### config.mk
export PLATFORM = asap7
export DESIGN_NAME = serial_tx_ctrl
export DESIGN_NICKNAME = d
export VERILOG_FILES = /design/src/rtl/serial_tx_pkg.sv /design/src/rtl/tx_shift_reg.sv /design/src/rtl/serial_tx_ctrl.sv
export SDC_FILE = /design/constraint.sdc
export NUM_CORES = 1
export LEC_CHECK = 0
export BUFFER_PORTS_ARGS = -buffer_cell BUFx2_ASAP7_75t_R
export CORE_UTILIZATION = 53
export CORNER = BC
export CTS_CLUSTER_SIZE = 16
export DETAILED_ROUTE_END_ITERATION = 6
export GPL_TIMING_DRIVEN = 0
export PLACE_DENSITY = 0.86
export SYNTH_ARGS = -nofsm -noshare
export SYNTH_HDL_FRONTEND = slang
export SYNTH_SLANG_ARGS = --single-unit
### constraint.sdc
# times in ps, capacitances in fF
create_clock -name clk -period 200 [get_ports clk]
set_clock_uncertainty 10 [all_clocks]
set_input_delay 40 -clock clk [delete_from_list [all_inputs] [get_ports clk]]
set_output_delay 40 -clock clk [all_outputs]
set_load 10 [all_outputs]
### src/rtl/serial_tx_pkg.sv
// ============================================================================
// serial_tx_pkg : shared types and constants for the serial transmitter
// Rev 1.0 - initial release
// ============================================================================
`default_nettype none

package serial_tx_pkg;

  localparam int C_DEFAULT_W = 8;

  typedef enum logic [1:0] {
    IDLE  = 2'd0,
    SHIFT = 2'd1,
    PAR   = 2'd2
  } state_e;

endpackage

`default_nettype wire

### src/rtl/tx_shift_reg.sv
// ============================================================================
// tx_shift_reg : parallel-load left shift register, zero fill, clr > ld > shl
// Rev 1.0 - initial release
// ============================================================================
`default_nettype none

module tx_shift_reg
  import serial_tx_pkg::*;
#(
  parameter int W = C_DEFAULT_W
) (
  input  logic         clk,
  input  logic         clr_i,
  input  logic         ld_i,
  input  logic         shl_i,
  input  logic [W-1:0] d_i,
  output logic         msb_o
);

  logic [W-1:0] sh_q;

  always_ff @(posedge clk) begin
    if (clr_i) begin
      sh_q <= '0;
    end else if (ld_i) begin
      sh_q <= d_i;
    end else if (shl_i) begin
      sh_q <= {sh_q[W-2:0], 1'b0};
    end
  end

  assign msb_o = sh_q[W-1];

endmodule

`default_nettype wire

### src/rtl/serial_tx_ctrl.sv
// ============================================================================
// serial_tx_ctrl : MSB-first parallel-to-serial frame transmitter with abort.
// Optional trailing even-parity bit enabled by macro SERIAL_TX_PARITY_EN.
// Rev 1.0 - initial release
// ============================================================================
`default_nettype none

module serial_tx_ctrl
  import serial_tx_pkg::*;
#(
  parameter int W = C_DEFAULT_W
) (
  input  logic         clk,
  input  logic         rst,
  input  logic [W-1:0] d,
  input  logic         d_valid,
  output logic         d_ready,
  input  logic         abort,
  output logic         sout,
  output logic         sout_valid,
  output logic         busy,
  output logic         done
);

  localparam int CW = $clog2(W + 1);

  state_e        state_q;
  logic [CW-1:0] cnt_q;
  logic          done_q;
  logic          sh_msb;
  logic          accept;
  logic          kill;
  logic          last_bit;
`ifdef SERIAL_TX_PARITY_EN
  logic          parity_q;
`endif

  assign d_ready  = (state_q == IDLE) && !abort;
  assign accept   = d_valid && d_ready;
  assign kill     = abort && (state_q != IDLE);
  assign last_bit = (state_q == SHIFT) && (cnt_q == CW'(W - 1));

  tx_shift_reg #(
    .W (W)
  ) u_shreg (
    .clk   (clk),
    .clr_i (rst || kill),
    .ld_i  (accept),
    .shl_i (state_q == SHIFT),
    .d_i   (d),
    .msb_o (sh_msb)
  );

  always_ff @(posedge clk) begin
    if (rst) begin
      state_q  <= IDLE;
      cnt_q    <= '0;
      done_q   <= 1'b0;
`ifdef SERIAL_TX_PARITY_EN
      parity_q <= 1'b0;
`endif
    end else begin
      done_q <= 1'b0;
      case (state_q)
        IDLE: begin
          if (accept) begin
            state_q  <= SHIFT;
            cnt_q    <= '0;
`ifdef SERIAL_TX_PARITY_EN
            parity_q <= ^d;
`endif
          end
        end
        SHIFT: begin
          if (abort) begin
            state_q <= IDLE;
          end else begin
            cnt_q <= cnt_q + CW'(1);
            if (last_bit) begin
`ifdef SERIAL_TX_PARITY_EN
              state_q <= PAR;
`else
              state_q <= IDLE;
              done_q  <= 1'b1;
`endif
            end
          end
        end
`ifdef SERIAL_TX_PARITY_EN
        PAR: begin
          state_q <= IDLE;
          done_q  <= !abort;
        end
`endif
        default: state_q <= IDLE;
      endcase
    end
  end

  // Serial outputs are pure decodes of registered state, so they never glitch on inputs.
  always_comb begin
    sout       = 1'b0;
    sout_valid = 1'b0;
    case (state_q)
      SHIFT: begin
        sout       = sh_msb;
        sout_valid = 1'b1;
      end
`ifdef SERIAL_TX_PARITY_EN
      PAR: begin
        sout       = parity_q;
        sout_valid = 1'b1;
      end
`endif
      default: ;
    endcase
  end

  assign busy = (state_q != IDLE);
  assign done = done_q;

endmodule

`default_nettype wire

==> results of run 1 <==
==> routing by layer <==
metal | vias up | wire [um] | GRT usage [%]
M1 | 325 | - | -
M2 | 414 | 71 | 12.5
M3 | 46 | 91 | 11.5
M4 | 15 | 13 | 1.70
M5 | 0 | 11 | 3.38
M6 | 0 | 0 | 0
M7 | - | 0 | 0
==> registers in the layout (all words and copies together) (netlist names) <==
name and count:
cnt_q 4, u_shreg.sh_q 8, state_q 1, done 1
==> per-stage QoR <==
step                std cells  utilization, %  hold slack [ps]  cell area, um2
finish                    133            68.4             8.28            13.1
global route              133            68.4             8.32            13.1
CTS                       133            68.1             8.18            13.0
detailed placement        129            66.3             30.8            12.7
global placement          129            66.3             30.8            12.7
floorplan                  81               -             25.3            10.6
==> cell families after synthesis <==
logic type             Yosys count  synth area share, %
and+or+nand+nor                 16                 15.3
DFF                             14                 38.6
AOI/OAI and AO/OA               29                 33.7
buffers and inverters           22                 12.4
==> synthesized netlist by cell type, drive strengths merged <==
library cell	number	area, um2
OA211	9	1.05
INV	16	0.714
AND2	1	0.0875
OR5	2	0.233
AND4	1	0.102
DFFHQN	14	4.08
BUF	6	0.598
NAND2	2	0.175
AOI21	1	0.117
AND3	4	0.467
AO21	9	0.802
NOR2	2	0.175
AOI211	8	1.40
OR3	2	0.175
OR4	2	0.204
OA21	2	0.204
==> worst max-delay path, stage by stage (launching register included) <==
cell and delay, ps:
DFFHQNx2_ASAP7_75t_R 51, BUFx4f_ASAP7_75t_R 21, AND2x2_ASAP7_75t_R 17, BUFx2_ASAP7_75t_R 24
==> power by group through the flow <==
stage                     Clock [uW]  Sequential [uW]  Combinational, uW
after floorplan                    0              119               34.6
after detailed placement           0              120               44.8
final                           52.1              116               46.3
after global placement             0              120               44.2
after CTS                       52.4              116               46.0
after global routing            55.5              116               48.0
==> what timing repair did <==
action / 4_1_cts / 5_1_grt
endpoints found under the setup margin: 4 / 2
cloned: 0 / 0
setup buffers: 1 / 0
resized for setup: 2 / 3
==> cell type report <==
class | count | area, um2 | area share (%)
clock buffers | 3 | 0.219 | 1.67
repair buffers | 17 | 1.27 | 9.70
well taps | 32 | 0.933 | 7.13
flip-flops and latches | 14 | 4.10 | 31.3
inverters | 16 | 0.729 | 5.57
multi-input cells | 45 | 5.19 | 39.7
plain buffers | 6 | 0.642 | 4.91
==> worst paths after layout <==
kind,slack [ps],to,depth (start not counted),from
min reg2reg,31,u_shreg.sh_q[4]$_SDFFE_PP0P_,1,u_shreg.sh_q[3]$_SDFFE_PP0P_
min,8,cnt_q[0]$_SDFFE_PP0P_,2,rst
max reg2reg,38,cnt_q[3]$_SDFFE_PP0P_,5,state_q[0]$_SDFFE_PP0P_
max,4,d_ready,3,state_q[0]$_SDFFE_PP0P_
==> flow_metrics.tcl, run 1 <==
set metrics [dict create \
    irDropWorstVdd_mv 5.08 \
    gp_congestion 0.464 \
    initial_core_util_pct 55.3 \
    cts_made_buffers 3 \
    hold_viol 0 \
    power.clock.fraction_pct 24.3 \
    avgViaCountPerCell 6.02 \
    final_antenna_net_count 0 \
    dr.first_iter.drc_count 21 \
    min_clock_period_post_route_ps 196 \
    die-area_um2 41.8 \
    report.final.setup_viol 0 \
    cts-root-buf "BUFx2_ASAP7_75t_R" \
    worst-endpoint-arrival_ps 146 \
    synthesis.area_um2 10.6 \
    detailed_place_hpwl_um 139 \
    num_vias 800 \
    run_status "finished clean" \
    switching_power_uw 59.8 \
    static-leakage-power_uw 0.00692 \
    highest_count_cells_in_the_layout_ignoring_fill_and_taps "20 x BUFx2_ASAP7_75t_R, 14 x INVx1_ASAP7_75t_R, 13 x DFFHQNx1_ASAP7_75t_R" \
    seq_area_frac_synth_pct 38.6 \
    synth_area_per_cell_um2 0.131 \
    clock_sink_count 14 \
    via_count_of_the_first_global_routing_pass 814 \
    antenna-diode-count 0 \
    p_sw_share_pct 27.9 \
    tns_ps 0 \
    remaining_drc_errors 0 \
    synth_warnings 1 \
    fp-row-count 16 \
    pwr_density_cell_nw_per_um2 16400 \
    grt_max_degree 12 \
    mappedNetlistNets 93 \
    wire_per_inst_um 1.41 \
    timing_max_transition_violations_final 0 \
    critPathLaunchType "flop" \
    buffers_on_ports 16 \
    totalPowerFinal_uw 214 \
    chipWidth_um 6.47 \
    drv_cap 0 \
    route.final.wire_length_um 188 \
    floorplan.io_pins 17 \
    synth.distinct_cells 21 \
    final_net_count 115 \
    timing.critical_path.to_type "output pin" \
    grt_overflow 0 \
    tritoncts "done" \
    timing.critical_path.fanout_max 10 \
    cp.required_ps 150 \
    timing.setup.critical_path_class "reg2out" \
    layout_setup_ws_ps 3.95 \
    rsz_0062_raised_after_global_routing "no" \
    core_region_area_um2 19.1 \
    cts_htree_levels 1 \
    num-fill-cells 96 \
    grt_pass1_wl_um 320 \
    worstHoldPathType "in2reg" \
    clock.fmax_ghz 5.10 \
    clock_tree.buffer_depth 2 \
    postSynthRegisterBits 14 \
    dp_slack_ps 22.5 \
    slew_margin_rel_pct 88.5 \
    relative_contribution_of_sequential_cells_to_total_power_pct 54.1 \
    die_y_um 6.47 \
    insertion_delay_ps 30 \
    hold_buffers 0 \
    worst-slew-pin-transition_ps 36.7 \
    first_pass_iters 2 \
    internal_power_uw 155 \
    clk_pin_slew_ps 17 \
    postSynthCellCount 81 \
    post-route-period-util_pct 98.0 \
    layout.cells.most_common "BUFx2_ASAP7_75t_R" \
    layout-drive-gt1-share_pct 42.6 \
    combinationalPowerShare_pct 21.6 \
    groute.usage.overall_pct 5.91 \
    area_growth_syn_to_layout_pct 23.6 \
]
(Power assumes the default switching activity.)
==> inputs of run 2 (changes only) <==
- RECOVER_POWER: unset -> 25
==> run 2 against run 1 <==
Compared with the run above:
- sequential power about the same
- clock power about the same
- cell area is 0.11% lower
- combinational power about the same
- setup slack unchanged
- largest power group unchanged
- via count did not move
- routed wire length stayed put
- die area unchanged
- register-to-register slack barely moved
- worst hold slack unchanged
- highest routed layer unchanged
==> flow_metrics.tcl, run 2 (synthesis results as in run 1) <==
set metrics [dict create \
    run_status "finished clean" \
    num-fill-cells 96 \
    clk_pin_slew_ps 17 \
    antenna-diode-count 0 \
    groute.usage.overall_pct 5.91 \
    rr_endpoint "cnt_q[3]$_SDFFE_PP0P_" \
    min_path_cells 2 \
    sequential_cell_area_um2 4.10 \
    area_growth_syn_to_layout_pct 23.4 \
    grt_pass1_wl_um 320 \
    via_count_of_the_first_global_routing_pass 814 \
    pwr_density_cell_nw_per_um2 16400 \
    final_net_count 115 \
    multi_input_comb_area_um2 5.19 \
    worst-endpoint-arrival_ps 146 \
    cts-root-buf "BUFx2_ASAP7_75t_R" \
    cts_htree_levels 1 \
    timing.rr.start "state_q[0]$_SDFFE_PP0P_" \
    hold_path_startpoint "rst" \
    regMostFlops "u_shreg.sh_q" \
    timing.critical_path.fanout_max 10 \
    reg.largest.list "u_shreg.sh_q x8, cnt_q x4" \
    timing_max_transition_violations_final 0 \
    globalRoute.busiestLayer "M2" \
    fp-row-count 16 \
    timing.critical_path.to_type "output pin" \
    gp_congestion 0.464 \
    m2_track_utilization_from_global_routing_pct 12.5 \
    die_y_um 6.47 \
    route.final.wire_length_um 188 \
    tritoncts "done" \
    hold_viol 0 \
    remaining_drc_errors 0 \
    first_pass_iters 2 \
    critPathLaunchType "flop" \
    p_sw_share_pct 27.8 \
    worstHoldPathType "in2reg" \
    clock.fmax_ghz 5.10 \
    drv_cap 0 \
    timing.setup.critical_path_class "reg2out" \
    tns_ps 0 \
    worst-slew-pin-transition_ps 37.4 \
    report.final.setup_viol 0 \
    floorplan.io_pins 17 \
    placedInstanceArea_um2 12.7 \
    layout.cells.most_common "BUFx2_ASAP7_75t_R" \
    detailed_place_hpwl_um 139 \
    relative_contribution_of_sequential_cells_to_total_power_pct 54.1 \
    dr.first_iter.drc_count 21 \
    chipWidth_um 6.47 \
    initial_core_util_pct 55.3 \
    buffers_on_ports 16 \
    highest_count_cells_in_the_layout_ignoring_fill_and_taps "20 x BUFx2_ASAP7_75t_R, 15 x INVx1_ASAP7_75t_R, 13 x DFFHQNx1_ASAP7_75t_R" \
    final_antenna_net_count 0 \
    design_area_um2 13.1 \
    rsz_0062_raised_after_global_routing "no" \
    post-route-period-util_pct 98.0 \
    grt_max_degree 12 \
    clock_sink_count 14 \
    hold_buffers 0 \
    die-area_um2 41.8 \
    combinationalPowerShare_pct 21.5 \
    grtUsagem3_pct 11.5 \
    wire_per_inst_um 1.41 \
    timing.hold.worst_endpoint "cnt_q[0]$_SDFFE_PP0P_" \
    layout-drive-gt1-share_pct 41.6 \
    min_clock_period_post_route_ps 196 \
    slew_margin_rel_pct 88.3 \
    grt_overflow 0 \
    insertion_delay_ps 30 \
    worst_case_reg_to_reg_path_depth 5 \
    clock_tree.buffer_depth 2 \
    cp.required_ps 150 \
    switching_power_uw 59.7 \
    cts_made_buffers 3 \
    avgViaCountPerCell 6.02 \
    core_region_area_um2 19.1 \
    power.clock.fraction_pct 24.3 \
    grtUsagem4_pct 1.70 \
    irDropWorstVdd_mv 5.08 \
    num_vias 800 \
    internal_power_uw 155 \
    flop2flop_setup_slack_ps 38 \
    max_ffs_per_register 8 \
    static-leakage-power_uw 0.00691 \
    hold_slack_ps 8.28 \
]
==> run 2: repair_timing <==
action                     CTS  global route
setup endpoints to repair    4             2
setup buffers                1             0
gates resized for setup      2             3
==> run 2: critical path, stage by stage (launching register included) <==
cell,delay (ps)
DFFHQNx2_ASAP7_75t_R,51
BUFx4f_ASAP7_75t_R,21
AND2x2_ASAP7_75t_R,17
BUFx2_ASAP7_75t_R,24
==> run 2: power groups by stage <==
stage	registers (uW)	clock network, uW	logic (uW)
5_1_grt	116	55.5	47.9
3_5_place_dp	120	0	44.8
6_report	116	52.1	46.1
2_1_floorplan	119	0	34.6
4_1_cts	116	52.4	46.0
3_3_place_gp	120	0	44.2
==> run 2: layout make-up <==
cell class	instances	area share [%]
Clock buffer	3	1.67
Tap cell	32	7.14
Inverter	16	5.47
Multi-Input combinational cell	45	39.7
Buffer	6	4.91
Sequential cell	14	31.4
Timing Repair Buffer	17	9.71
==> run 2: routing by layer <==
metal | up-vias | wire length, um
M7 | - | 0
M6 | 0 | 0
M5 | 0 | 11
M4 | 15 | 13
M3 | 46 | 91
M2 | 414 | 71
M1 | 325 | -
==> run 2: per-stage QoR <==
stage          utilization, %  cells  worst slack (ps)  total power (uW)
2_1_floorplan               -     81              35.1               154
3_3_place_gp             66.3    129              23.0               164
3_5_place_dp             66.3    129              22.5               165
4_1_cts                  68.1    133             0.861               214
5_1_grt                  68.3    133             0.304               220
6_report                 68.3    133              3.95               214
==> run 2: how the worst max path moves through the flow <==
stage / to / cells past startpoint / startpoint / slack, ps
6_report: d_ready / 3 / state_q[0]$_SDFFE_PP0P_ / 4
5_1_grt: d_ready / 3 / state_q[0]$_SDFFE_PP0P_ / 0.3
4_1_cts: d_ready / 3 / state_q[0]$_SDFFE_PP0P_ / 0.9
3_5_place_dp: d_ready / 5 / abort / 23
3_3_place_gp: d_ready / 5 / abort / 23
2_1_floorplan: sout_valid / 3 / state_q[0]$_SDFFE_PP0P_ / 35
